[config.mk]
export PLATFORM = ihp-sg13g2
export DESIGN_NAME = dsi_flat
export DESIGN_NICKNAME = d
export VERILOG_FILES = /design/src/rtl/dsi_if.sv /design/src/rtl/dsi.sv /design/src/flat_wrapper.sv
export SDC_FILE = /design/constraint.sdc
export NUM_CORES = 1
export LEC_CHECK = 0
export CORE_MARGIN = 24
export CORE_UTILIZATION = 50
export DETAILED_ROUTE_END_ITERATION = 10
export DONT_BUFFER_PORTS = 1
export HOLD_SLACK_MARGIN = 0.05
export PLACE_DENSITY_LB_ADDON = 0.15
export SYNTH_ARGS = -nofsm -noshare
export SYNTH_HDL_FRONTEND = slang
export SYNTH_SLANG_ARGS = --single-unit
export TNS_END_PERCENT = 1
[constraint.sdc]
create_clock -name clk -period 1.55 [get_ports clk]
set_input_delay 0.0775 -clock clk [delete_from_list [all_inputs] [get_ports clk]]
set_output_delay 0.0775 -clock clk [all_outputs]
set_load 0.005 [all_outputs]
[src/rtl/dsi_if.sv]
// dsi_if: sample/symbol bundle between the rail front end and the rate-4 decimator.
//   en         sample-accept qualifier
//   sync       phase realign (meaningful only with en)
//   hf_in      signed 2-bit high-rate sample
//   lf_out     signed 2-bit decimated symbol (held between strobes)
//   lf_valid   one-cycle strobe, lf_out carries a new symbol
//   frame_done one-cycle strobe on the last symbol of a frame
// master drives samples and observes symbols; slave is the decimator.
interface dsi_if;
  logic              en;
  logic              sync;
  logic signed [1:0] hf_in;
  logic signed [1:0] lf_out;
  logic              lf_valid;
  logic              frame_done;

  modport master (
    output en, sync, hf_in,
    input  lf_out, lf_valid, frame_done
  );

  modport slave (
    input  en, sync, hf_in,
    output lf_out, lf_valid, frame_done
  );
endinterface

[src/rtl/dsi.sv]
// dsi: rate-4 downsampler for one QAM receive rail (inverse of the 4x upsampler).
// Accepts one signed 2-bit sample per enabled clk and emits one signed 2-bit symbol
// per four accepted samples, either the sample at phase PICK (MODE=0) or the floored
// mean of the four (MODE=1). sync forces the current sample to phase 0. A symbol
// counter raises frame_done with the last symbol of every N_SYM-symbol frame.
// Ports:
//   clk  4x sample-rate clock
//   rst  synchronous active-low reset
//   bus  dsi_if.slave: en, sync, hf_in in; lf_out, lf_valid, frame_done out
// All outputs are registered.
module dsi #(
  parameter int MODE  = 1,
  parameter int PICK  = 0,
  parameter int N_SYM = 512
) (
  input  logic  clk,
  input  logic  rst,
  dsi_if.slave  bus
);

  localparam logic [1:0] PICK_PH  = 2'(PICK);
  localparam logic [9:0] LAST_SYM = 10'(N_SYM - 1);

  // Floored mean of a four-sample sum. The sum lies in -8..+4, so the
  // arithmetic shift always lands in -2..+1 and never needs saturation.
  function automatic logic signed [1:0] dump_mean(input logic signed [3:0] sum);
    return 2'(sum >>> 2);
  endfunction

  logic        [1:0] ph_q,   ph_d;
  logic signed [3:0] acc_q,  acc_d;
  logic signed [1:0] pick_q, pick_d;
  logic        [9:0] cnt_q,  cnt_d;
  logic signed [1:0] lf_q,   lf_d;
  logic              vld_q,  vld_d;
  logic              fd_q,   fd_d;

  logic signed [3:0] hf_ext;
  logic signed [3:0] sum4;

  assign hf_ext = {{2{bus.hf_in[1]}}, bus.hf_in};
  assign sum4   = acc_q + hf_ext;

  always_comb begin
    ph_d   = ph_q;
    acc_d  = acc_q;
    pick_d = pick_q;
    cnt_d  = cnt_q;
    lf_d   = lf_q;
    vld_d  = 1'b0;
    fd_d   = 1'b0;

    if (bus.en) begin
      if (bus.sync) begin
        // Realign: this sample opens a new symbol; any partial symbol,
        // including one that would complete on this edge, is dropped.
        acc_d = hf_ext;
        ph_d  = 2'd1;
        cnt_d = '0;
        if (PICK_PH == 2'd0) pick_d = bus.hf_in;
      end else begin
        acc_d = (ph_q == 2'd0) ? hf_ext : sum4;
        ph_d  = ph_q + 2'd1;
        if (ph_q == PICK_PH) pick_d = bus.hf_in;

        if (ph_q == 2'd3) begin
          // pick_q is not yet loaded when PICK is the completing phase,
          // so take the live sample in that case.
          if (MODE != 0)             lf_d = dump_mean(sum4);
          else if (PICK_PH == 2'd3)  lf_d = bus.hf_in;
          else                       lf_d = pick_q;
          vld_d = 1'b1;
          if (cnt_q == LAST_SYM) begin
            fd_d  = 1'b1;
            cnt_d = '0;
          end else begin
            cnt_d = cnt_q + 10'd1;
          end
        end
      end
    end
  end

  always_ff @(posedge clk) begin
    if (!rst) begin
      ph_q   <= '0;
      acc_q  <= '0;
      pick_q <= '0;
      cnt_q  <= '0;
      lf_q   <= '0;
      vld_q  <= 1'b0;
      fd_q   <= 1'b0;
    end else begin
      ph_q   <= ph_d;
      acc_q  <= acc_d;
      pick_q <= pick_d;
      cnt_q  <= cnt_d;
      lf_q   <= lf_d;
      vld_q  <= vld_d;
      fd_q   <= fd_d;
    end
  end

  assign bus.lf_out     = lf_q;
  assign bus.lf_valid   = vld_q;
  assign bus.frame_done = fd_q;

endmodule

[src/flat_wrapper.sv]
// flat-port wrapper written by rule: the top's interface ports become plain ports
module dsi_flat 
#(
  parameter int MODE  = 1,
  parameter int PICK  = 0,
  parameter int N_SYM = 512
)
  (clk, rst, bus_en, bus_sync, bus_hf_in, bus_lf_out, bus_lf_valid, bus_frame_done);
  dsi_if bus_i ();
  input  logic clk;
  input  logic rst;
  input wire logic [$bits(bus_i.en)-1:0] bus_en;
  input wire logic [$bits(bus_i.sync)-1:0] bus_sync;
  input wire logic [$bits(bus_i.hf_in)-1:0] bus_hf_in;
  output wire logic [$bits(bus_i.lf_out)-1:0] bus_lf_out;
  output wire logic [$bits(bus_i.lf_valid)-1:0] bus_lf_valid;
  output wire logic [$bits(bus_i.frame_done)-1:0] bus_frame_done;
  assign bus_i.en = bus_en;
  assign bus_i.sync = bus_sync;
  assign bus_i.hf_in = bus_hf_in;
  assign bus_lf_out = bus_i.lf_out;
  assign bus_lf_valid = bus_i.lf_valid;
  assign bus_frame_done = bus_i.frame_done;
  dsi #(.MODE(MODE), .PICK(PICK), .N_SYM(N_SYM)) u_core (.clk(clk), .rst(rst), .bus(bus_i));
endmodule
==> metrics.cfg, run 1 <==
[outcome]
outcome=complete, no violations

[power_and_ir_drop]
switch_share_pct=16.5
total_switching_power_mw=0.158
ir_drop_mv=2.81
share_of_power_burned_in_combinational_logic_pct=7.1
internal_power_mw=0.799
power_frac_seq_pct=74.9
total_power_density_per_cell_area_nw_per_um2=404
clkPwrFrac_pct=17.9
leakagePower_nw=102

[cells_and_area]
utilization_pct=60.9
antenna_cells_inserted=0
non_filler_cell_area_final_um2=2370
layoutNonFillerInstCount=168
synthToLayoutAreaGrowth_pct=13.4
drive_gt1_share_pct=4.17
final_layout_net_count=176

[die]
tapcell.inserted=0
design.portCount=10
dieWidth_um=113
core_area_um2=3890
std_cell_rows=16
chipHeight_um=113
initial_core_util_pct=53.7
die-area_um2=12700

[synthesis]
combinational_family_with_the_most_area_after_synthesis=simple AND/OR/NAND/NOR gates
post-synth-top-area-cell=sg13g2_dfrbpq_1
synth-seq-area-share_pct=46.9
syn_area_um2=2090
yosysTopAreaCellShare_pct=46.9
synth_compound_area_share_pct=7.99
synth_simple_gate_area_share_pct=36.0
post_synth.cell_area_avg_um2=15.0
synth_warnings=1
synth_top_cells_by_area=sg13g2_dfrbpq_1, sg13g2_nor2_1, sg13g2_nand3_1
synthesized_area_fraction_occupied_by_xor_and_xnor_cells_pct=4.87
postSynthCellCount=139
muxShareOfSynthArea_pct=0
synth.ff_latch_count=20
synth.lib_cells_used.distinct=25

[clocking]
clk_root_buffer_cell=sg13g2_buf_2
max-clock-path-buffers=2
tritoncts.num_buffers=5
cts_post_setup_buffers_inserted=0
clock_sink_count=20
clkSlewWorstSetupHoldPaths_ns=0.07
tritoncts_clock_tree=built
h-tree-depth=2
clock_insertion_delay_at_the_later_pin_of_the_skew_report_ns=0.19

[global_routing]
first_global_vias=1076
overflow=0
grt_pass1_wl_um=6000
pin_count_of_the_biggest_net_entering_global_routing=17
antenna_found_initial=0
grt_use_total_pct=4.21

[worst_setup_path]
critical_path.max_fanout=6
max_stage_delay_ns=0.41
critPathSlowestCell=sg13g2_dlygate4sd3_1
critPathLaunchType=input pin
timing.critical_path.arrival_ns=1.36
worst-endpoint-required_ns=1.63
setup.worst_path.end_class=register
timing_worst_setup_path_type=input pin to register
crit_path_frequent_cell=sg13g2_dlygate4sd3_1
path_cells=dlygate4sd3_1 -> o21ai_1 -> dlygate4sd3_1 -> nor2_1 -> dlygate4sd3_1

[place]
dp.cells=156
pre_cts_slack_ns=0.519
place_area_um2=2210
detailed_place_hpwl_um=2590
gp_congestion=0.486
numPortBuffers=0

[sta]
maxSlewHeadroom_pct=88.9
final_critical_path_setup_slack_ns=0.270
final.setup_skew_ns=0.0147
setup_total_negative_slack_ns=0
fin_crit_sh_pct=82.6
number_of_max_fanout_violations_in_the_final_report=0
finalCriticalPeriod_ns=1.28
rsz0062_at_grt=no
finalHoldViolations=0
clock.fmax_mhz=781
worst_tran_pin_value_ns=0.279
final_max_slew_viol_count=0
final-setup-viol-count=0

[route]
detail-route-antenna-nets=0
route.vias.total=1064
number_of_optimization_iterations_in_the_first_detailed_route_pass=4
metal4WireLength_um=109
drt-initial-drc-count=65
post-route-drc-count=0
viasPerCell=6.33
route.metal3.wl_um=1690
wire_per_inst_um=21.5
route.final.wire_length_um=3610
wl_metal2_um=1810

[min_path]
holdCritPathClass=input pin to register

[flow_run]
maxCapViolations=0

cell usage after synthesis:
library cell and n:
sg13g2_nor4_2 1, sg13g2_nand3_1 14, sg13g2_dfrbpq_1 20, sg13g2_nor3_1 7
sg13g2_buf_2 2, sg13g2_a21o_1 2, sg13g2_or2_1 2, sg13g2_nand2b_1 4
sg13g2_nor3_2 1, sg13g2_nand2_1 9, sg13g2_tiehi 1, sg13g2_o21ai_1 9
sg13g2_and3_1 1, sg13g2_a21oi_1 5, sg13g2_or4_1 1, sg13g2_nor4_1 9
sg13g2_nor2_1 19, sg13g2_nand3b_1 1, sg13g2_a221oi_1 1, sg13g2_inv_1 9
sg13g2_and2_1 2, sg13g2_xnor2_1 4, sg13g2_buf_1 2, sg13g2_xor2_1 3
sg13g2_nand4_1 10
worst paths after layout:
path                   startpoint               endpoint  slack [ns]  depth (start not counted)
hold / removal                rst        u_core.acc_q[3]        0.06                          2
hold reg to reg   u_core.cnt_q[9]  u_core.bus.frame_done        0.27                          1
setup / recovery              rst         u_core.ph_q[0]        0.27                          5
setup reg to reg   u_core.ph_q[0]         u_core.ph_q[0]        0.30                          4
critical path: cells and delay by family:
kind            cells  cell delay, ns
compound gates      1            0.06
buf+inv             3            1.16
simple gates        1            0.06
kinds of logic after synthesis:
group | count (synthesis)
other | 1
buffers and inverters | 13
and+or+nand+nor | 81
xor gates and xnor gates | 7
AOI/OAI and AO/OA | 17
DFF | 20
cell usage in the layout (no fill, tap or decap), types with 7 or more instances in the layout:
cell and n:
sg13g2_dfrbpq_1 20, sg13g2_o21ai_1 9, sg13g2_tiehi 20, sg13g2_nor4_1 9
sg13g2_nor2_1 19, sg13g2_inv_1 9, sg13g2_nand3_1 14, sg13g2_nand4_1 10
sg13g2_nor3_1 7, sg13g2_nand2_1 9, sg13g2_dlygate4sd3_1 7
timing repair:
| item | in CTS | in global routing |
|---|---|---|
| gates resized for setup | 0 | 0 |
| endpoints found under the hold margin | 6 | 1 |
| hold buffers | 6 | 1 |
final cells by class:
class / count / area [um2]
Clock buffer: 5 / 45.4
Fill cell: 211 / 1520
Inverter: 9 / 49.0
Multi-Input combinational cell: 105 / 1020
Sequential cell: 20 / 980
Tie cell: 20 / 145
Timing Repair Buffer: 9 / 129
per-layer routing:
metal   vias to the layer above  part of all wire (%)  track usage, %
Metal1                      547                     -               -
Metal2                      488                    50            10.1
Metal3                       29                    47            7.07
Metal4                        0                   3.0          0.0380
Metal5                        -                     0               0
flip-flops by register name (all words and copies together), names as in the netlist:
register and cells:
u_core.bus.lf_valid 1, u_core.bus.lf_out 2, u_core.ph_q 2, u_core.bus.frame_done 1
u_core.acc_q 4, u_core.cnt_q 10
power by group through the flow:
stage | Sequential (mW) | Clock, mW | Combinational (mW)
after floorplan | 0.726 | 0 | 0.0487
after global placement | 0.728 | 0 | 0.0517
after detailed placement | 0.729 | 0 | 0.0527
after CTS | 0.716 | 0.179 | 0.0646
after global routing | 0.716 | 0.198 | 0.0761
final | 0.717 | 0.172 | 0.0684
stage by stage:
step	total power [mW]	hold slack, ns
after global placement	0.780	0.184
after detailed placement	0.782	0.187
after global routing	0.990	0.0577
after floorplan	0.775	0.231
final	0.957	0.0620
after CTS	0.960	0.0546
Power figures use the tool's default switching activity.
==> run 2, diff against run 1 <==
==> constraint.sdc (replaced) <==
create_clock -name clk -period 1 [get_ports clk]
set_input_delay 0.05 -clock clk [delete_from_list [all_inputs] [get_ports clk]]
set_output_delay 0.05 -clock clk [all_outputs]
set_load 0.005 [all_outputs]
==> run 2 against run 1 <==
  * Power rose by 56%
  * Combinational power increased by 74%
  * Sequential share of layout area fell by 2.0 points
  * Clock skew shrank 0.0061 ns
  * Count of clock-buffer cells in the layout stayed put
  * Critical path type is now register to register
  * Critical endpoint is now u_core.cnt_q[7]
  * Largest cell class unchanged
  * Largest power group unchanged
==> metrics.cfg, run 2 (synthesized netlist as in run 1, its figures left out) <==
[route]
post-route-drc-count=0
drt-initial-drc-count=158
route.final.wire_length_um=3970
wire_per_inst_um=22.1
number_of_optimization_iterations_in_the_first_detailed_route_pass=4
viasPerCell=6.09
detail-route-antenna-nets=0
route.vias.total=1097

[cells_and_area]
final_layout_net_count=188
layout.cells.most_common=sg13g2_tiehi
biggestRegsByFlops=u_core.cnt_q x10, u_core.acc_q x4
drive_gt1_share_pct=6.67
layout.filler_cells=199
multi_input_area_um2=1030
antenna_cells_inserted=0
mostFrequentLayoutCells=sg13g2_tiehi, sg13g2_nor2_1, sg13g2_dfrbpq_1, sg13g2_nand3_1, sg13g2_dlygate4sd3_1
registers.top_by_ff_count=u_core.cnt_q
flip_flop_count_of_the_largest_register_all_copies_and_words_added=10
utilization_pct=64.4
synthToLayoutAreaGrowth_pct=19.9
seq_area_um2=985

[place]
gp_congestion=0.485
detailed_place_hpwl_um=2610
numPortBuffers=0

[worst_setup_path]
critPathSlowestCell=sg13g2_dfrbpq_2
setup.worst_path.end_class=register
critPathLaunchType=register
rr_endpoint=u_core.cnt_q[7]
worst-endpoint-required_ns=1.07
reg_to_reg_startpoint=u_core.cnt_q[0]
ff2ff_path_depth=6
timing_worst_setup_path_type=register to register
max_stage_delay_ns=0.21
path_cells=nand3_1 -> buf_2 -> nor4_2 -> buf_1 -> a21oi_1 -> nand2b_1
timing.critical_path.arrival_ns=1.04
critical_path.max_fanout=5
reg2reg_setup_slack_ns=0.03

[global_routing]
antenna_found_initial=0
grt_pass1_wl_um=6390
pin_count_of_the_biggest_net_entering_global_routing=13
overflow=0
first_global_vias=1060
grt_use_total_pct=4.58

[power_and_ir_drop]
total_power_density_per_cell_area_nw_per_um2=595
ir_drop_mv=4.34
leakagePower_nw=98.2
total_power_mw=1.49

[sta]
worst_tran_pin_value_ns=0.221
final-setup-viol-count=0
finalHoldViolations=0
clock.fmax_mhz=1030
final.setup_skew_ns=0.00862
maxSlewHeadroom_pct=91.2
final_max_slew_viol_count=0
finalCriticalPeriod_ns=0.968
fin_crit_sh_pct=96.8
number_of_max_fanout_violations_in_the_final_report=0

[clocking]
h-tree-depth=2
clk_root_buffer_cell=sg13g2_buf_2
clock_sink_count=20
tritoncts.num_buffers=5
clock_insertion_delay_at_the_later_pin_of_the_skew_report_ns=0.19
clkSlewWorstSetupHoldPaths_ns=0.06
max-clock-path-buffers=2
tritoncts_clock_tree=built

[die]
initial_core_util_pct=53.7
chipHeight_um=113
dieWidth_um=113
core_area_um2=3890
die-area_um2=12700
std_cell_rows=16
tapcell.inserted=0
design.portCount=10

[min_path]
holdCritPathClass=input pin to register
hold-path-endpoint=u_core.acc_q[2]
timing.hold.worst_path_depth=3
worstHoldStart=bus_sync

[flow_run]
maxCapViolations=0

[outcome]
outcome=complete, no violations

==> run 2: how the worst max path moves through the flow <==
stage | start | endpoint | depth (start not counted)
6_report | u_core.cnt_q[0] | u_core.cnt_q[7] | 6
4_1_cts | u_core.cnt_q[0] | u_core.cnt_q[8] | 5
2_1_floorplan | u_core.cnt_q[0] | u_core.cnt_q[8] | 4
3_5_place_dp | u_core.cnt_q[0] | u_core.cnt_q[7] | 5
5_1_grt | u_core.cnt_q[0] | u_core.cnt_q[7] | 6
3_3_place_gp | u_core.cnt_q[0] | u_core.cnt_q[8] | 5
==> run 2: layout make-up <==
class / count / share of cell area (%)
inverter: 9 / 1.96
clock buffer: 5 / 1.81
multi-input combinational: 105 / 40.9
tie: 20 / 5.80
timing repair buffer: 21 / 10.1
sequential: 20 / 39.3
==> run 2: what timing repair did <==
action | in CTS | in global routing
setup endpoints to repair | 2 | 5
pin swaps | 2 | 2
hold buffers | 10 | 1
gates cloned | 0 | 0
setup buffers | 0 | 4
gates resized for setup | 0 | 5
hold endpoints to repair | 11 | 2
==> run 2: routing by layer <==
| metal | part of all wire, % | global-route usage, % | wire length (um) |
|---|---|---|---|
| Metal3 | 46 | 7.51 | 1830 |
| Metal2 | 49 | 11.2 | 1960 |
| Metal5 | 0 | 0 | 0 |
| Metal4 | 4.7 | 0 | 185 |
==> run 2: metrics by stage <==
stage          setup slack (ns)   TNS, ns  hold slack, ns  instance area [um2]  std cells
2_1_floorplan             0.117         0           0.203                 2230        158
3_3_place_gp             0.0401         0           0.152                 2240        160
3_5_place_dp             0.0215         0           0.159                 2240        160
4_1_cts                  0.0190         0          0.0511                 2450        175
5_1_grt                -0.00401  -0.00401          0.0513                 2500        180
6_report                 0.0323         0          0.0470                 2500        180
==> run 2: power by group <==
part           internal, mW  total, mW  switching, mW
sequential             1.10       1.12         0.0156
clock                0.0993      0.255          0.156
combinational        0.0496      0.119         0.0695
total                  1.25       1.49          0.241
==> run 2: worst max-delay path, delay by kind of cell (launching register included) <==
family	cells	cell delay (ns)
AND/OR/NAND/NOR	3	0.33
buffers and inverters	2	0.24
AO/OA/AOI/OAI	1	0.07
flip-flops	1	0.21
==> run 3, diff against run 2 <==
--- a/config.mk
+++ b/config.mk
@@ -5,7 +5,7 @@
 export SDC_FILE = /design/constraint.sdc
 export NUM_CORES = 1
 export LEC_CHECK = 0
-export CORE_MARGIN = 24
+export CORE_MARGIN = 22
 export CORE_UTILIZATION = 50
 export DETAILED_ROUTE_END_ITERATION = 10
 export DONT_BUFFER_PORTS = 1
==> constraint.sdc (replaced) <==
create_clock -name clk -period 1.2 [get_ports clk]
set_input_delay 0.06 -clock clk [delete_from_list [all_inputs] [get_ports clk]]
set_output_delay 0.06 -clock clk [all_outputs]
set_load 0.005 [all_outputs]
==> run 3 against run 2 <==
  * Wire length decreased by 6.2%
  * Non-clock buffer count shrank 11
  * Via count fell by 3.6%
  * First-iteration DRC count decreased by 71%
  * Count of clock-buffer cells in the layout is the same
  * Sequential power shrank 17%
  * Largest power group unchanged
  * Highest routed layer unchanged
  * Worst setup slack gained 0.082 ns
  * Worst hold slack better by 0.0042 ns
  * Final cell count down 6.1%
  * Clock power decreased by 15%
  * Critical path type is now input pin to register
  * Utilization down 3.3 points
  * Clock skew rose by 0.013 ns
==> metrics.cfg, run 3 (synthesized netlist as in run 1, its figures left out) <==
[global_routing]
first_global_vias=1071
grt_pass1_wl_um=6260
overflow=0
grt_use_total_pct=4.64
antenna_found_initial=0
pin_count_of_the_biggest_net_entering_global_routing=14

[route]
number_of_optimization_iterations_in_the_first_detailed_route_pass=4
route.metal3.wl_um=1670
detail-route-antenna-nets=0
dr.max_layer_used=Metal4
metal4WireLength_um=189
post-route-drc-count=0
wire_per_inst_um=22.0
route.vias.total=1057
wl_metal2_um=1860
viasPerCell=6.25
drt-initial-drc-count=46
route.final.wire_length_um=3720

[die]
initial_core_util_pct=53.7
design.portCount=10
tapcell.inserted=0
die-area_um2=11800
chipHeight_um=109
core_area_um2=3890
std_cell_rows=16
dieWidth_um=109

[clocking]
clk_root_buffer_cell=sg13g2_buf_2
tritoncts_clock_tree=built
h-tree-depth=2
tritoncts.num_buffers=5
clkSlewWorstSetupHoldPaths_ns=0.05
clock_sink_count=20
max-clock-path-buffers=2
clock_insertion_delay_at_the_later_pin_of_the_skew_report_ns=0.20

[power_and_ir_drop]
total_power_density_per_cell_area_nw_per_um2=520
ir_drop_mv=3.56
leakagePower_nw=101

[worst_setup_path]
setup.worst_path.end_class=register
timing_worst_setup_path_type=input pin to register
rr_endpoint=u_core.bus.frame_done
ff2ff_path_depth=4
reg2reg_setup_slack_ns=0.20
critPathLaunchType=input pin
critical_path.startpoint=rst
timing.critical_path.arrival_ns=1.14
worst-endpoint-required_ns=1.26
critical_path.max_fanout=8
reg_to_reg_startpoint=u_core.cnt_q[0]

[min_path]
hold-path-endpoint=u_core.cnt_q[1]
worstHoldStart=bus_en
timing.hold.worst_path_depth=3
holdCritPathClass=input pin to register

[place]
numPortBuffers=0
pre_cts_slack_ns=0.223
gp_congestion=0.486
detailed_place_hpwl_um=2630

[sta]
maxSlewHeadroom_pct=89.6
finalHoldViolations=0
finalCriticalPeriod_ns=1.09
worst_tran_pin_value_ns=0.260
final_critical_path_setup_slack_ns=0.114
setup_total_negative_slack_ns=0
clock.fmax_mhz=921
final-setup-viol-count=0
final_max_slew_viol_count=0
final.setup_skew_ns=0.0220
number_of_max_fanout_violations_in_the_final_report=0
fin_crit_sh_pct=90.5
rsz0062_at_grt=no

[flow_run]
maxCapViolations=0

[cells_and_area]
biggestRegsByFlops=u_core.cnt_q x10, u_core.acc_q x4
final_layout_net_count=177
synthToLayoutAreaGrowth_pct=13.8
drive_gt1_share_pct=4.73
flip_flop_count_of_the_largest_register_all_copies_and_words_added=10
antenna_cells_inserted=0
mostFrequentLayoutCells=sg13g2_dfrbpq_1, sg13g2_tiehi, sg13g2_nor2_1, sg13g2_nand3_1, sg13g2_nand4_1
layout.filler_cells=217
registers.top_by_ff_count=u_core.cnt_q

[outcome]
outcome=complete, no violations

-- run 3: cell types whose count changed in the layout (fill, tap and decap cells not counted) --
cell | before | now
sg13g2_a21oi_2 | 1 | 0
sg13g2_inv_1 | 9 | 8
sg13g2_inv_2 | 0 | 1
sg13g2_buf_1 | 9 | 3
sg13g2_dfrbpq_1 | 17 | 20
sg13g2_dfrbpq_2 | 3 | 0
sg13g2_buf_2 | 6 | 5
sg13g2_dlygate4sd3_1 | 11 | 7
sg13g2_a21oi_1 | 4 | 5
-- run 3: repair_timing --
action / in CTS / in global routing
setup buffers: 0 / 0
hold buffers: 6 / 1
endpoints found under the setup margin: 0 / 1
resized for setup: 0 / 1
endpoints found under the hold margin: 10 / 1
-- run 3: how the worst max path moves through the flow --
stage,end,depth (start not counted),slack [ns]
after floorplan,u_core.cnt_q[8],4,0.32
after global placement,u_core.bus.frame_done,3,0.24
after detailed placement,u_core.bus.lf_out[0],4,0.22
after CTS,u_core.bus.lf_out[0],6,0.09
after global routing,u_core.bus.lf_out[0],6,0.04
final,u_core.bus.lf_out[0],6,0.11
-- run 3: through the flow --
stage / hold WS, ns / instance area [um2] / total power, mW / util, % / instances
floorplan: 0.213 / 2230 / 1.00 / - / 158
global route: 0.0514 / 2380 / 1.28 / 61.1 / 169
CTS: 0.0526 / 2360 / 1.24 / 60.6 / 168
detailed placement: 0.169 / 2220 / 1.01 / 56.9 / 157
global placement: 0.167 / 2220 / 1.01 / 56.9 / 157
finish: 0.0511 / 2380 / 1.24 / 61.1 / 169
-- run 3: metal layers --
metal | vias up | global-route usage, %
Metal1 | 554 | -
Metal4 | 0 | 0.400
Metal2 | 464 | 11.1
Metal5 | - | 0
Metal3 | 39 | 7.58
-- run 3: layout make-up --
type	count	area [um2]	area share, %
inverters	9	50.8	2.14
clock buffers	5	45.4	1.91
flip-flops and latches	20	980	41.2
multi-input cells	105	1020	42.9
repair buffers	10	136	5.73
tie cells	20	145	6.11
-- run 3: critical path: stages --
cell	delay, ns
sg13g2_dlygate4sd3_1	0.46
sg13g2_inv_2	0.10
sg13g2_buf_1	0.17
sg13g2_nor2_1	0.11
sg13g2_nand4_1	0.15
sg13g2_nand3_1	0.08
-- run 3: power by group --
part | switching [mW] | internal (mW)
Sequential | 0.0121 | 0.914
Clock | 0.135 | 0.0829
Combinational | 0.0562 | 0.0356
